===== config.mk =====
export PLATFORM = asap7
export DESIGN_NAME = alu_operand_sequencer
export DESIGN_NICKNAME = d
export VERILOG_FILES = /design/src/rtl/alu_pkg.sv /design/src/rtl/alu_operand_sequencer_rise_detect.sv /design/src/rtl/alu_operand_sequencer.sv
export SDC_FILE = /design/constraint.sdc
export NUM_CORES = 1
export LEC_CHECK = 0
export BUFFER_PORTS_ARGS = -buffer_cell BUFx2_ASAP7_75t_R
export CAP_MARGIN = 0
export CORE_ASPECT_RATIO = 1.2
export CORE_MARGIN = 0.5
export CORE_UTILIZATION = 35
export CORNER = BC
export CTS_BUF_LIST = BUFx4_ASAP7_75t_R BUFx8_ASAP7_75t_R
export CTS_CLUSTER_DIAMETER = 15
export DETAILED_ROUTE_END_ITERATION = 6
export GPL_TIMING_DRIVEN = 1
export PLACE_DENSITY = 0.61
export SETUP_SLACK_MARGIN = 20.0
export SLEW_MARGIN = 0
export SYNTH_ARGS = -nofsm -noshare
export SYNTH_HDL_FRONTEND = slang
export SYNTH_HIERARCHICAL = 1
export SYNTH_MINIMUM_KEEP_SIZE = 0
export SYNTH_SLANG_ARGS = --single-unit

===== constraint.sdc =====
# times in ps, capacitances in fF
create_clock -name clk -period 145 [get_ports clk]
set_input_delay 14.5 -clock clk [delete_from_list [all_inputs] [get_ports clk]]
set_output_delay 14.5 -clock clk [all_outputs]
set_load 10 [all_outputs]

===== src/rtl/alu_pkg.sv =====
// Shared definitions for the ALU and its operand sequencer: opcodes,
// flag bit positions and the sequencer state encoding.
package alu_pkg;

  typedef enum logic [1:0] {
    OP_SUB = 2'd0,
    OP_ADD = 2'd1,
    OP_OR  = 2'd2,
    OP_AND = 2'd3
  } alu_op_t;

  // Flag vector layout {N,Z,C,V,P}
  localparam int FLAG_W = 5;
  localparam int FLAG_N = 4;
  localparam int FLAG_Z = 3;
  localparam int FLAG_C = 2;
  localparam int FLAG_V = 1;
  localparam int FLAG_P = 0;

  // Encodings are visible on state_o, so they are pinned explicitly
  typedef enum logic [2:0] {
    WAIT_A  = 3'd0,
    WAIT_B  = 3'd1,
    WAIT_OP = 3'd2,
    EXEC    = 3'd3,
    SHOW    = 3'd4
  } seq_state_t;

endpackage : alu_pkg


===== src/rtl/alu_operand_sequencer_rise_detect.sv =====
// Rising-edge detector for an already-synchronised level input.
// One history flop plus an AND; reusable for any board button.
module rise_detect (
  input  logic clk,
  input  logic reset_n,
  input  logic in,
  output logic pulse
);

  logic r_in_d;

  // Remember last cycle's level so a held input produces one pulse only
  always_ff @(posedge clk or negedge reset_n) begin
    if (!reset_n) begin
      // NOTE: sequential state uses non-blocking assignments so every flop
      // samples pre-edge values regardless of block ordering.
      r_in_d <= 1'b0;
    end else begin
      r_in_d <= in;
    end
  end

  // A level that is high now but was low last cycle is a new press
  assign pulse = in & ~r_in_d;

endmodule : rise_detect


===== src/rtl/alu_operand_sequencer.sv =====
// Operand sequencer in front of a combinational ALU. Collects A, B and the
// opcode from one shared bus (one load press each), runs the ALU for one
// cycle, then latches and holds the result and flags for display.
module alu_operand_sequencer
  import alu_pkg::*;
#(
  parameter int M = 8
) (
  input  logic              clk,
  input  logic              reset_n,
  input  logic [M-1:0]      data_in,
  input  logic              load,
  output logic [M-1:0]      alu_a,
  output logic [M-1:0]      alu_b,
  output logic [1:0]        alu_opcode,
  input  logic [M-1:0]      alu_result,
  input  logic [FLAG_W-1:0] alu_flags,
  output logic [M-1:0]      result_q,
  output logic [FLAG_W-1:0] flags_q,
  output logic              result_valid,
  output logic [2:0]        state_o
);

  seq_state_t        r_state;
  seq_state_t        w_state_next;
  logic [M-1:0]      r_a;
  logic [M-1:0]      r_b;
  alu_op_t           r_op;
  logic [M-1:0]      r_result;
  logic [FLAG_W-1:0] r_flags;
  logic              r_valid;
  logic              w_load_edge;

  // A load held across reset release fires once on the first cycle, since
  // the detector history comes out of reset low; that press is honoured.
  rise_detect u_load_rise (
    .clk     (clk),
    .reset_n (reset_n),
    .in      (load),
    .pulse   (w_load_edge)
  );

  // Next-state: each WAIT step advances on a press, EXEC always lasts one
  // cycle, SHOW returns to WAIT_A on a press
  always_comb begin
    // NOTE: default assigned first so no path through the case leaves
    // w_state_next unassigned, which would otherwise infer a latch.
    w_state_next = r_state;
    case (r_state)
      WAIT_A:  if (w_load_edge) w_state_next = WAIT_B;
      WAIT_B:  if (w_load_edge) w_state_next = WAIT_OP;
      WAIT_OP: if (w_load_edge) w_state_next = EXEC;
      EXEC:    w_state_next = SHOW;
      SHOW:    if (w_load_edge) w_state_next = WAIT_A;
      default: w_state_next = WAIT_A;
    endcase
  end

  // State register plus operand/result capture; data_in is only looked at
  // on a press, and a press in EXEC is ignored
  always_ff @(posedge clk or negedge reset_n) begin
    if (!reset_n) begin
      r_state  <= WAIT_A;
      r_a      <= '0;
      r_b      <= '0;
      r_op     <= OP_SUB;
      r_result <= '0;
      r_flags  <= '0;
      r_valid  <= 1'b0;
    end else begin
      r_state <= w_state_next;
      case (r_state)
        WAIT_A: if (w_load_edge) begin
          r_a     <= data_in;
          r_valid <= 1'b0;
        end
        WAIT_B:  if (w_load_edge) r_b <= data_in;
        WAIT_OP: if (w_load_edge) r_op <= alu_op_t'(data_in[1:0]);
        EXEC: begin
          // ALU inputs settled one cycle ago; sample its combinational output
          r_result <= alu_result;
          r_flags  <= alu_flags;
          r_valid  <= 1'b1;
        end
        default: ;
      endcase
    end
  end

  assign alu_a        = r_a;
  assign alu_b        = r_b;
  assign alu_opcode   = r_op;
  assign result_q     = r_result;
  assign flags_q      = r_flags;
  assign result_valid = r_valid;
  assign state_o      = r_state;

endmodule : alu_operand_sequencer

## After elaboration in Yosys (flattened, before gate mapping)

Index checks and enable logic that the tools add are counted.

- Register bits: 36
- Latch bits: 0
- Bits in writable memories: 0
- Bits in read-only memories: 0
- Output and inout port bits: 35
- Word-level logic and storage cells: 32
- Memories kept: 0

- $add $sub $neg: 0
- Multipliers: 0
- Divide/modulo/power cells: 0
- $lt $le $gt $ge: 0
- Equality and inequality tests: 8
- Shifts and indexed selects: 0
- Mux-type cells: 7
- Bitwise gates (word level): 2
- Reductions and logical operators: 7

Operators by type and width:

| kind | count |
|---|---|
| $pmux W3 S5 | 1 |
| $mux W3 | 4 |
| $ne A2 B1 Y1 const B | 4 |
| $reduce_and A2 Y1 | 4 |
| $eq A3 B2 Y1 const B | 2 |
| $reduce_and A4 Y1 | 1 |
| $eq A3 B1 Y1 const B | 1 |
| $eq A3 B3 Y1 const B | 1 |
| $logic_not A3 Y1 | 1 |
| $pmux W1 S2 | 1 |
| $reduce_bool A2 Y1 | 1 |
| $and A1 B1 Y1 | 1 |
| $mux W1 | 1 |
| $not A1 Y1 | 1 |

## Longest topological paths before layout

Gate-level depths: netlist of run 1.

- Word-level depth: 4
- Gate-level depth with buffers: 6
- Mapped depth without buffers: 4

## By module

The synthesis of run 1 kept the hierarchy.

Modules (own cells, without submodules):

| module | instances | cells each | area an instance (um2) | sequential area each (um2) |
|---|---|---|---|---|
| alu_operand_sequencer | 1 | 160 | 23.780 | 13.268 |
| rise_detect | 1 | 3 | 0.569 | 0.379 |

## Least setup slack after synthesis of run 1

OpenSTA, ideal clock, no wires.

- Kind: flip-flop to flip-flop
- From: register r_state[0], in the netlist state_o[0]
- To: register r_flags[1], in the netlist flags_q[1]
- Arrival time: 145.9 ps
- Slack: -15.6 ps
- Stages on the path, launching flop included: 6
- Path buffers: 2
- Period minus slack after synthesis: 160.6 ps
- Cell sequence: DFFASRHQNx1 BUFx4f INVx2 AND3x2 BUFx3 OA21x2

- Longest elaborated chain between the ends: 1

Ends and longest elaborated chain:

| what | RTL line | text |
|---|---|---|
| from (decl) | alu_operand_sequencer.sv:24 | `seq_state_t r_state;` |
| from (signal assigned) | alu_operand_sequencer.sv:71 | `r_state <= w_state_next;` |
| $eq A3 B2 Y1 | alu_operand_sequencer.sv:72 | `case (r_state)` |
| to (signal assigned) | alu_operand_sequencer.sv:82 | `r_flags <= alu_flags;` |
| to (decl) | alu_operand_sequencer.sv:30 | `logic [FLAG_W-1:0] r_flags;` |

Every way passes these cells.
A chain may end at the register's enable or synchronous reset.

## Worst setup path in the final report of run 1

- From: register r_state[1], in the netlist state_o[1]
- To: output port state_o[1]

RTL lines:

| what | RTL line | text |
|---|---|---|
| to (decl) | alu_operand_sequencer.sv:21 | `output logic [2:0] state_o` |

No word-level cell between the ends.

==> results.md, run 1 <==
* CP endpoint: state_o[1]
* Adder-cell area share of the yosys netlist at 0%
* ANT cells at 0
* Io pins at approximately 60
* Share of cells above drive strength 1 at between 50% and 60%
* Total core area at ~67 µm²
* TNS Setup at -14.4 ps
* Overall Power at 3.28 mW
* Unique cell type count in the Yosys netlist at 23
* Xor-xnor portion of the synthesized cell area at 0%
* RSZ-0062 raised after global routing: true
* Power per cell area at 78800 mW/mm²
* Status: finished with violations
* Total CTS buffers at 5
* Leakage at between 20 and 25 nW
* Die width at 8.61 µm
* Input/output buffers at 58
* Clock Sinks at 36
* Clock buffer depth at 2
* Mean post-synth cell area at around 0.15 µm²
* Skew-Pair Late Insertion Delay at roughly 40 ps
* Post-Syn Instances at about 160
* Setup WS pre-CTS at 2.33 ps
* Pin count of the biggest net entering global routing at 37
* Via density at between 5 and 6
* Dpl cells at 318
* DRC viols at 0
* Die Ht at a little over 10 µm
* Fin cells at around 380
* Total Wirelength at roughly 550 µm
* Root Buffer: BUFx4
* Synth Cell Area at 24.3 µm²
* Worst Setup Slack, final at -7.65 ps
* Reg2reg setup slack at -3 ps
* Worst slew margin at between 60% and 70%
* Reg2reg path depth at 4
* Max Fclk at 6550 MHz
* Initial DRC Count at 11
* Seq cells post-synth at 36
* Util after Layout at 61.7%
* Hold_ws at 0.0147 ps
* Placed cell area at 31.9 µm²
* CTS tree: built
* Crit-path slowest cell: DFFASRHQNx1
* Largest family of logic cells by synthesized area: simple AND/OR/NAND/NOR gates
* Final instance area at ~42 µm²
* # setup viols final at 4
* Worst setup EP type: output port
* CP Data Required Time at about 130 ps
* Register area share after synthesis at around 56%
* Largest delay contributor family on the critical path: buffers and inverters
* Routed via count at around 2100
* Gr ovfl total at 0
* First-pass GRT wire length at 907 µm
* Crit path depth at 4
* Simple-Gate Fraction of Synth Area at between 10% and 20%
* Min cycle time layout at between 150 and 200 ps
* Final hold viol count at 0
* Commonest cells after routing, fill and taps aside: 44 x BUFx6f, 42 x BUFx2, 36 x DFFASRHQNx1, 36 x TIEHIx1, 34 x BUFx3
* Max Slew Vio Count at 0
* DR WL/cell at approximately 1.4 µm
* WS Path Type: reg2out
* CP startpoint: state_o[1]$_DFFE_PN0P_
* Crit Path Max Fanout at 2
* Worst VDD drop at about 11 mV
* Reg-to-reg startpoint: state_o[0]$_DFFE_PN0P_
* Htree depth at 2
* DPL Wire Length at 332 µm
* Routability cong. at around 0.52
* CP startpoint kind: flop
* Antenna viol nets, final at 0
* Area grow syn2layout at 70.7%
* Commonest non-fill, non-tap cell in the layout: BUFx6f
* Die ar. at about 87 µm²
* Area fraction in compound gates after synthesis at between 10 and 15%
* HP Class: in2reg
* Number of global-route vias before repair at around 2100
* Crit Reg-Reg Endpoint: alu_a[6]$_DFFE_PN0P_
* Failing checks: negative setup slack
* DRT Pass-1 Iters at 4
* Worst-path clk slew at 16 ps
* CP Buf/Inv Count at 4
* Max-Cap Viols at 0
* Cell Chain, Critical Path: BUFx6f > INVx8 > BUFx12f > BUFx12f
* Worst-margin pin slew at 117 ps
* Period Utilization, post-route at 105%
* Synth Warn # at 33
* Initial Utilization at 36.1%
* Site Rows at 33
* Final #Nets at between 300 and 400
* Worst path max stage delay at ~47 ps
* All-Layer GR Usage at 8.32%
* CP arrival at ~140 ps
* Worst Clk Skew at approximately 2.1 ps
* Crit-path most repeated cell: BUFx12f
[tightest hold or removal path: cells and delay by family]
kind,cells,cell delay (ps)
compound gates,1,15
buf+inv,2,24
[metal layers]
layer / vias up / wire length [µm] / global-route usage (%)
M6: 0 / 0 / 0
M7: - / 0 / 0
M2: 1120 / 203 / 16.6
M4: 34 / 36 / 2.84
M3: 106 / 296 / 18.5
M5: 0 / 16 / 2.37
M1: 799 / - / -
[area by class of cell]
cell class              count  area (µm²)
clock inverters             1      0.0583
multi-input cells          81        8.82
fillers                   372        25.8
tie cells                  36        1.57
clock buffers               6       0.612
repair buffers            122        13.0
well taps                  66        1.92
flip-flops and latches     36        13.6
inverters                  36        1.94
[cell usage after synthesis]
| cell type | count | area (µm²) |
|---|---|---|
| INVx2 | 2 | 0.117 |
| AO21x2 | 2 | 0.204 |
| OA21x2 | 23 | 2.35 |
| OR4x1 | 14 | 1.43 |
| BUFx12f | 1 | 0.262 |
| TIEHIx1 | 2 | 0.0875 |
| BUFx3 | 1 | 0.0875 |
| AND3x2 | 1 | 0.102 |
| DFFASRHQNx1 | 36 | 13.6 |
| INVx1 | 33 | 1.44 |
| AND2x2 | 3 | 0.262 |
| BUFx6f | 2 | 0.292 |
| OR3x1 | 8 | 0.700 |
| AND2x4 | 1 | 0.146 |
| NAND3x2 | 1 | 0.292 |
| BUFx4f | 2 | 0.233 |
| AO21x1 | 10 | 0.875 |
| AND4x1 | 4 | 0.408 |
| INVx3 | 1 | 0.0729 |
| OR2x2 | 1 | 0.0875 |
| AND3x1 | 2 | 0.175 |
| NOR2x1 | 9 | 0.787 |
| BUFx2 | 4 | 0.292 |
[repair_timing]
item,CTS,global route
pin swaps,9,14
cloned,3,0
setup buffers,28,9
endpoints found under the setup margin,69,70
hold buffers,19,0
hold endpoints to repair,47,0
gates resized for setup,122,17
[how the worst min path moves through the flow]
stage	cells after the start	slack, ps	startpoint	endpoint
6_report	3	0.01	data_in[1]	alu_a[1]$_DFFE_PN0P_
4_1_cts	3	0.5	data_in[1]	alu_a[1]$_DFFE_PN0P_
3_5_place_dp	1	17	load	u_load_rise/r_in_d$_DFF_PN0_
5_1_grt	3	0.4	data_in[1]	alu_a[1]$_DFFE_PN0P_
2_1_floorplan	0	-2	reset_n	alu_a[0]$_DFFE_PN0P_
3_3_place_gp	1	17	load	u_load_rise/r_in_d$_DFF_PN0_
[cells by family after synthesis]
logic type	count (synthesis)
simple gates	44
buf+inv	46
other cells	2
flops	36
compound gates	35
[registers in the layout, summed over array words and instances (netlist names)]
signal	cells
alu_opcode	2
result_q	8
result_valid	1
u_load_rise/r_in_d	1
state_o	3
alu_a	8
flags_q	5
alu_b	8
[power breakdown]
| group | switching [mW] | internal (mW) | total [mW] |
|---|---|---|---|
| logic | 1.24 | 1.08 | 2.32 |
| registers | 0.0886 | 0.645 | 0.734 |
| clock network | 0.119 | 0.101 | 0.220 |
| total | 1.45 | 1.83 | 3.28 |
No activity file was read; power rests on OpenSTA's default activity.
==> run 2: changes to the inputs <==
--- a/config.mk
+++ b/config.mk
@@ -5,7 +5,7 @@
 export SDC_FILE = /design/constraint.sdc
 export NUM_CORES = 1
 export LEC_CHECK = 0
-export BUFFER_PORTS_ARGS = -buffer_cell BUFx2_ASAP7_75t_R
+export BUFFER_PORTS_ARGS = -buffer_cell BUFx4_ASAP7_75t_R
 export CAP_MARGIN = 0
 export CORE_ASPECT_RATIO = 1.2
 export CORE_MARGIN = 0.5
@@ -13,6 +13,7 @@
 export CORNER = BC
 export CTS_BUF_LIST = BUFx4_ASAP7_75t_R BUFx8_ASAP7_75t_R
 export CTS_CLUSTER_DIAMETER = 15
+export CTS_CLUSTER_SIZE = 16
 export DETAILED_ROUTE_END_ITERATION = 6
 export GPL_TIMING_DRIVEN = 1
 export PLACE_DENSITY = 0.61
==> results.md, run 2 (synthesis results as in run 1) <==
* CP startpoint: state_o[1]$_DFFE_PN0P_
* CP Buf/Inv Count at 4 (unchanged)
* Crit-path slowest cell: DFFASRHQNx1
* Clock Sinks at 36 (unchanged)
* Clock group share of total power at 7.9% (+1.2 points)
* Initial Utilization at 36.1% (unchanged)
* Power per cell area at 78900 mW/mm² (+0.11%)
* Routed via count at 2024 (-1.7%)
* Crit Path Max Fanout at 2 (unchanged)
* CP arrival at 137 ps (about the same)
* CP Data Required Time at 131 ps (about the same)
* Max Slew Vio Count at 0 (unchanged)
* DRC viols at 0 (unchanged)
* Flop pwr share at 22.4% (about the same)
* Sequential Area at 13.6 µm² (unchanged)
* First-pass GRT wire length at 863 µm (-4.9%)
* Total CTS buffers at 5 (unchanged)
* Hold_ws at 1.94 ps (+1.93 ps)
* Gr ovfl total at 0 (unchanged)
* Antenna viol nets, final at 0 (unchanged)
* # setup viols final at 13 (+9)
* Worst Setup Slack, final at -6.73 ps (+0.917 ps)
* Crit path depth at 4 (unchanged)
* CP startpoint kind: flop
* Worst VDD drop at 11.5 mV (+1.9%)
* Status: finished with violations
* Area of the multi-input gates at 8.76 µm² (-0.66%)
* DR WL/cell at 1.40 µm (-2.4%)
* Root Buffer: BUFx4
* Dpl cells at 318 (unchanged)
* Cell Chain, Critical Path: BUFx6f > INVx8 > BUFx12f > BUFx12f
* Commonest cells after routing, fill and taps aside: 43 x BUFx6f, 36 x DFFASRHQNx1, 36 x TIEHIx1
* Pin count of the biggest net entering global routing at 29 (-22%)
* TNS Setup at -40.9 ps (-26.5 ps)
* P_sw at 1.44 mW (-0.45%)
* DPL Wire Length at 340 µm (+2.5%)
* Area grow syn2layout at 72.4%
* ANT cells at 0 (unchanged)
* Initial DRC Count at 22 (+11)
* Share of cells above drive strength 1 at 58.3% (-0.21 points)
* Worst path max stage delay at 47 ps (about the same)
* Via density at 5.33 (-0.67%)
* Reg-to-reg startpoint: state_o[0]$_DFFE_PN0P_
* Hold_sp: load
* Largest delay contributor family on the critical path: buffers and inverters
* Max Fclk at 6590 MHz (+0.60%)
* Final instance area at 42.0 µm² (+1.0%)
* Worst slew margin at 72.4% (+9.0 points)
* Internal at 1.87 mW (+2.4%)
* Fill cells at 363 (-2.4%)
* Fin cells at 380 (-1.0%)
* RSZ-0062 raised after global routing: true
* All-Layer GR Usage at 7.98% (-0.34 points)
* Reg2reg path depth at 4 (unchanged)
* Logic pwr share at 69.7% (-1.2 points)
* Io pins at 59 (unchanged)
* Die Ht at 10.1 µm (unchanged)
* Number of global-route vias before repair at 1972 (-6.5%)
* Worst Clk Skew at 2.05 ps (-0.0933 ps)
* Input/output buffers at 58 (unchanged)
* Crit-path most repeated cell: BUFx12f
* Setup WS pre-CTS at 2.56 ps (+0.235 ps)
* Commonest non-fill, non-tap cell in the layout: BUFx6f
* Final hold viol count at 0 (unchanged)
* Site Rows at 33 (unchanged)
* Period Utilization, post-route at 105% (-0.63 points)
* Die ar. at 87.3 µm² (unchanged)
* Sw Share at 43.5% (-0.69 points)
* Hold Path Depth at 3 (unchanged)
* Skew-Pair Late Insertion Delay at 40 ps (about the same)
* Leakage at 24.4 nW (+2.2%)
* Routability cong. at 0.523 (+1.4%)
* Overall Power at 3.31 mW (+1.1%)
* Worst-margin pin slew at 88.2 ps (-28.9 ps)
* Placed cell area at 33.6 µm² (+5.3%)
* Max-Cap Viols at 0 (unchanged)
* Die width at 8.61 µm (unchanged)
* Final #Nets at 337 (-1.5%)
* Min cycle time layout at 152 ps (-0.917 ps)
* Clock buffer depth at 2 (unchanged)
* Htree depth at 2 (unchanged)
* Worst-path clk slew at 16 ps (about the same)
* Worst setup EP type: output port
* Total core area at 67.4 µm² (unchanged)
* DRT Pass-1 Iters at 3 (-1)
* WS Path Type: reg2out
* CTS tree: built
* Util after Layout at 62.3% (+0.63 points)
* Total Wirelength at 533 µm (-3.4%)
* Failing checks: negative setup slack
* HP Class: in2reg
## run 2: cell count changes in the layout (fill, tap and decap cells not counted)
cell	delta
NOR2x1	+1
INVx2	+1
BUFx4	+24
BUFx8	+1
BUFx2	-27
BUFx6f	-1
INVx1	-2
NOR2x2	-1
## run 2: what timing repair did
action                                 4_1_cts  5_1_grt
pin swaps                                   11       11
endpoints found under the hold margin       45        0
setup buffers                               25       10
gates cloned                                 5        0
gates resized for setup                     94       13
setup endpoints to repair                   69       70
hold buffers                                14        0
## run 2: cell type report
class	count	share of cell area [%]
flip-flops and latches	36	32.5
repair buffers	117	31.5
multi-input cells	81	20.9
inverters	36	4.69
well taps	66	4.58
tie cells	36	3.75
clock buffers	8	2.12
## run 2: layer usage
metal	track usage (%)	wire length, µm	vias up
M4	3.16	34	32
M5	2.21	15	0
M1	-	-	790
M3	17.4	286	96
M7	0	0	-
M6	0	0	0
M2	16.0	197	1106
## run 2: final timing paths
| kind | slack [ps] | endpoint |
|---|---|---|
| setup reg to reg | -3 | alu_b[4]$_DFFE_PN0P_ |
| hold reg to reg | 51 | flags_q[1]$_DFFE_PN0P_ |
| max in group asynchronous | 79 | alu_a[4]$_DFFE_PN0P_ |
| min in group asynchronous | 8 | alu_b[7]$_DFFE_PN0P_ |
| setup / recovery | -7 | state_o[1] |
| hold / removal | 2 | u_load_rise/r_in_d$_DFF_PN0_ |
## run 2: worst reg2reg max path: stages (launching register included)
cell         delay [ps]
DFFASRHQNx1          59
BUFx3                26
BUFx6f               17
NOR2x2               14
OA21x2               19
## run 2: power groups by stage
stage	logic [mW]	clock network, mW	registers, mW
6_report	2.31	0.262	0.741
5_1_grt	2.37	0.274	0.749
4_1_cts	2.21	0.266	0.732
3_5_place_dp	1.70	0	0.746
3_3_place_gp	1.70	0	0.745
2_1_floorplan	1.32	0	0.724
==> run 3: changes to the inputs <==
--- a/config.mk
+++ b/config.mk
@@ -9,14 +9,13 @@
 export CAP_MARGIN = 0
 export CORE_ASPECT_RATIO = 1.2
 export CORE_MARGIN = 0.5
-export CORE_UTILIZATION = 35
+export CORE_UTILIZATION = 48
 export CORNER = BC
 export CTS_BUF_LIST = BUFx4_ASAP7_75t_R BUFx8_ASAP7_75t_R
 export CTS_CLUSTER_DIAMETER = 15
-export CTS_CLUSTER_SIZE = 16
 export DETAILED_ROUTE_END_ITERATION = 6
 export GPL_TIMING_DRIVEN = 1
-export PLACE_DENSITY = 0.61
+export PLACE_DENSITY = 0.79
 export SETUP_SLACK_MARGIN = 20.0
 export SLEW_MARGIN = 0
 export SYNTH_ARGS = -nofsm -noshare
==> results.md, run 3 (synthesis results as in run 1) <==
* First-pass GRT wire length at 875 µm (+1.4%)
* Root Buffer: BUFx4
* Crit Reg-Reg Endpoint: alu_opcode[1]$_DFFE_PN0P_
* DRT Pass-1 Iters at 3 (unchanged)
* Power per cell area at 79100 mW/mm² (+0.30%)
* Number of global-route vias before repair at 2008 (+1.8%)
* Antenna viol nets, final at 0 (unchanged)
* All-Layer GR Usage at 10.5% (+2.5 points)
* HP Class: in2reg
* WS Path Type: reg2out
* Site Rows at 28 (-15%)
* Reg2reg setup slack at 1 ps (+5 ps)
* Routed via count at 2108 (+4.2%)
* Final hold viol count at 0 (unchanged)
* RSZ-0062 raised after global routing: true
* Worst Setup Slack, final at -1.12 ps (+5.61 ps)
* M4 wire length at 52 µm (+53%)
* CP Data Required Time at 131 ps (about the same)
* Area grow syn2layout at 70.4%
* WL M3 at 303 µm (+5.9%)
* Share of cells above drive strength 1 at 59.2% (+0.96 points)
* Reg2reg path depth at 4 (unchanged)
* Worst-margin pin slew at 118 ps (+30.1 ps)
* Clock Sinks at 36 (unchanged)
* Gr ovfl total at 0 (unchanged)
* Failing checks: negative setup slack
* Busiest grt layer: M3
* Die width at 7.50 µm (-13%)
* Worst slew margin at 63.0% (-9.4 points)
* Die ar. at 66.0 µm² (-24%)
* Io pins at 59 (unchanged)
* CP arrival at 132 ps (-6 ps)
* # setup viols final at 1 (-12)
* Pin count of the biggest net entering global routing at 37 (+28%)
* Final #Nets at 338 (+0.30%)
* Hold_sp: load
* Crit Path Max Fanout at 3 (+1)
* Hold Path Depth at 3 (unchanged)
* Worst-path clk slew at 15 ps (about the same)
* Die Ht at 8.80 µm (-13%)
* ANT cells at 0 (unchanged)
* Total core area at 48.6 µm² (-28%)
* Min cycle time layout at 146 ps (-5.61 ps)
* Placed cell area at 33.4 µm² (-0.52%)
* Worst VDD drop at 13.8 mV (+21%)
* DR WL/cell at 1.52 µm (+8.5%)
* Reg-to-reg startpoint: state_o[1]$_DFFE_PN0P_
* Clock buffer depth at 2 (unchanged)
* GR Util M4 at 4.47% (+1.3 points)
* Total Wirelength at 563 µm (+5.6%)
* Worst setup EP type: output port
* Max Slew Vio Count at 0 (unchanged)
* DPL Wire Length at 329 µm (-3.4%)
* Hold EP: u_load_rise/r_in_d$_DFF_PN0_
* Worst Clk Skew at 1.68 ps (-0.362 ps)
* CTS tree: built
* WL M2 at 184 µm (-6.6%)
* Total CTS buffers at 5 (unchanged)
* Max Fclk at 6840 MHz (+3.8%)
* Skew-Pair Late Insertion Delay at 40 ps (about the same)
* Status: finished with violations
* Max-Cap Viols at 0 (unchanged)
* Commonest cells after routing, fill and taps aside: 41 x BUFx6f, 38 x BUFx3, 36 x DFFASRHQNx1, 36 x TIEHIx1, 29 x BUFx4
* Commonest non-fill, non-tap cell in the layout: BUFx6f
* Global-route track usage on M3 at 21.7% (+4.3 points)
* Via density at 5.70 (+7.0%)
* Htree depth at 2 (unchanged)
* Leakage at 24.2 nW (-0.64%)
* CP startpoint kind: flop
* Final instance area at 41.5 µm² (-1.2%)
* DRC viols at 0 (unchanged)
* Input/output buffers at 58 (unchanged)
* Routability cong. at 0.501 (-4.3%)
* GR Layer Usage M2 at 21.3% (+5.4 points)
* Initial DRC Count at 32 (+45%)
* Period Utilization, post-route at 101% (-3.9 points)
* Initial Utilization at 50.1% (+14 points)
* Overall Power at 3.28 mW (-0.88%)
## run 3: changes by cell type in the layout (fill, tap and decap cells not counted), moves of 2 or more
cell	previous run	this run
INVx2	15	19
BUFx3	34	38
BUFx6f	43	41
BUFx2	15	12
INVx1	18	15
BUFx4f	0	3
## run 3: layout make-up
type | count | area (µm²)
flip-flops and latches | 36 | 13.6
repair buffers | 119 | 13.4
multi-input cells | 80 | 8.51
fillers | 178 | 7.10
inverters | 36 | 2.04
well taps | 56 | 1.63
tie cells | 36 | 1.57
clock buffers | 6 | 0.612
clock inverters | 1 | 0.0583
## run 3: how the worst max path moves through the flow
stage                                             from                      end  slack (ps)  cells past startpoint
after floorplan           u_load_rise/r_in_d$_DFF_PN0_     alu_a[5]$_DFFE_PN0P_           3                      6
after global placement          state_o[1]$_DFFE_PN0P_  result_q[3]$_DFFE_PN0P_           5                      4
after detailed placement        state_o[1]$_DFFE_PN0P_  result_q[3]$_DFFE_PN0P_           4                      4
after CTS                       state_o[1]$_DFFE_PN0P_               state_o[1]        -0.4                      3
after global routing            state_o[1]$_DFFE_PN0P_               state_o[1]          -5                      3
final                           state_o[1]$_DFFE_PN0P_               state_o[1]          -1                      3
## run 3: repair_timing
action | CTS | global route
hold buffers | 12 | 0
cloned | 2 | 0
setup buffers | 28 | 11
resized for setup | 89 | 22
hold endpoints to repair | 45 | 0
pin swaps | 8 | 6
endpoints found under the setup margin | 69 | 70
## run 3: critical path: stages, from the launching register on
cell and delay [ps]:
DFFASRHQNx1 49, BUFx6f 20, INVx8 6, BUFx12f 13
## run 3: power breakdown
group | switching (mW) | total [mW] | internal [mW]
Combinational | 1.24 | 2.32 | 1.08
Sequential | 0.0996 | 0.745 | 0.645
Clock | 0.115 | 0.216 | 0.101
## run 3: metrics by stage
stage / utilization, % / worst slack (ps) / setup TNS (ps) / hold slack, ps / std cells
after floorplan: - / 3.27 / 0 / -2.40 / 197
after global placement: 68.8 / 4.81 / 0 / 21.6 / 310
after detailed placement: 68.8 / 3.72 / 0 / 21.7 / 310
after CTS: 82.2 / -0.405 / -0.405 / 2.53 / 359
after global routing: 85.4 / -4.60 / -7.35 / 2.13 / 370
final: 85.4 / -1.12 / -1.12 / 3.18 / 370
## run 3: metal layers
| layer | share of wire [%] | vias to the layer above |
|---|---|---|
| M6 | 0 | 0 |
| M2 | 33 | 1137 |
| M5 | 4.1 | 0 |
| M1 | - | 788 |
| M4 | 9.2 | 34 |
| M7 | 0 | - |
| M3 | 54 | 149 |
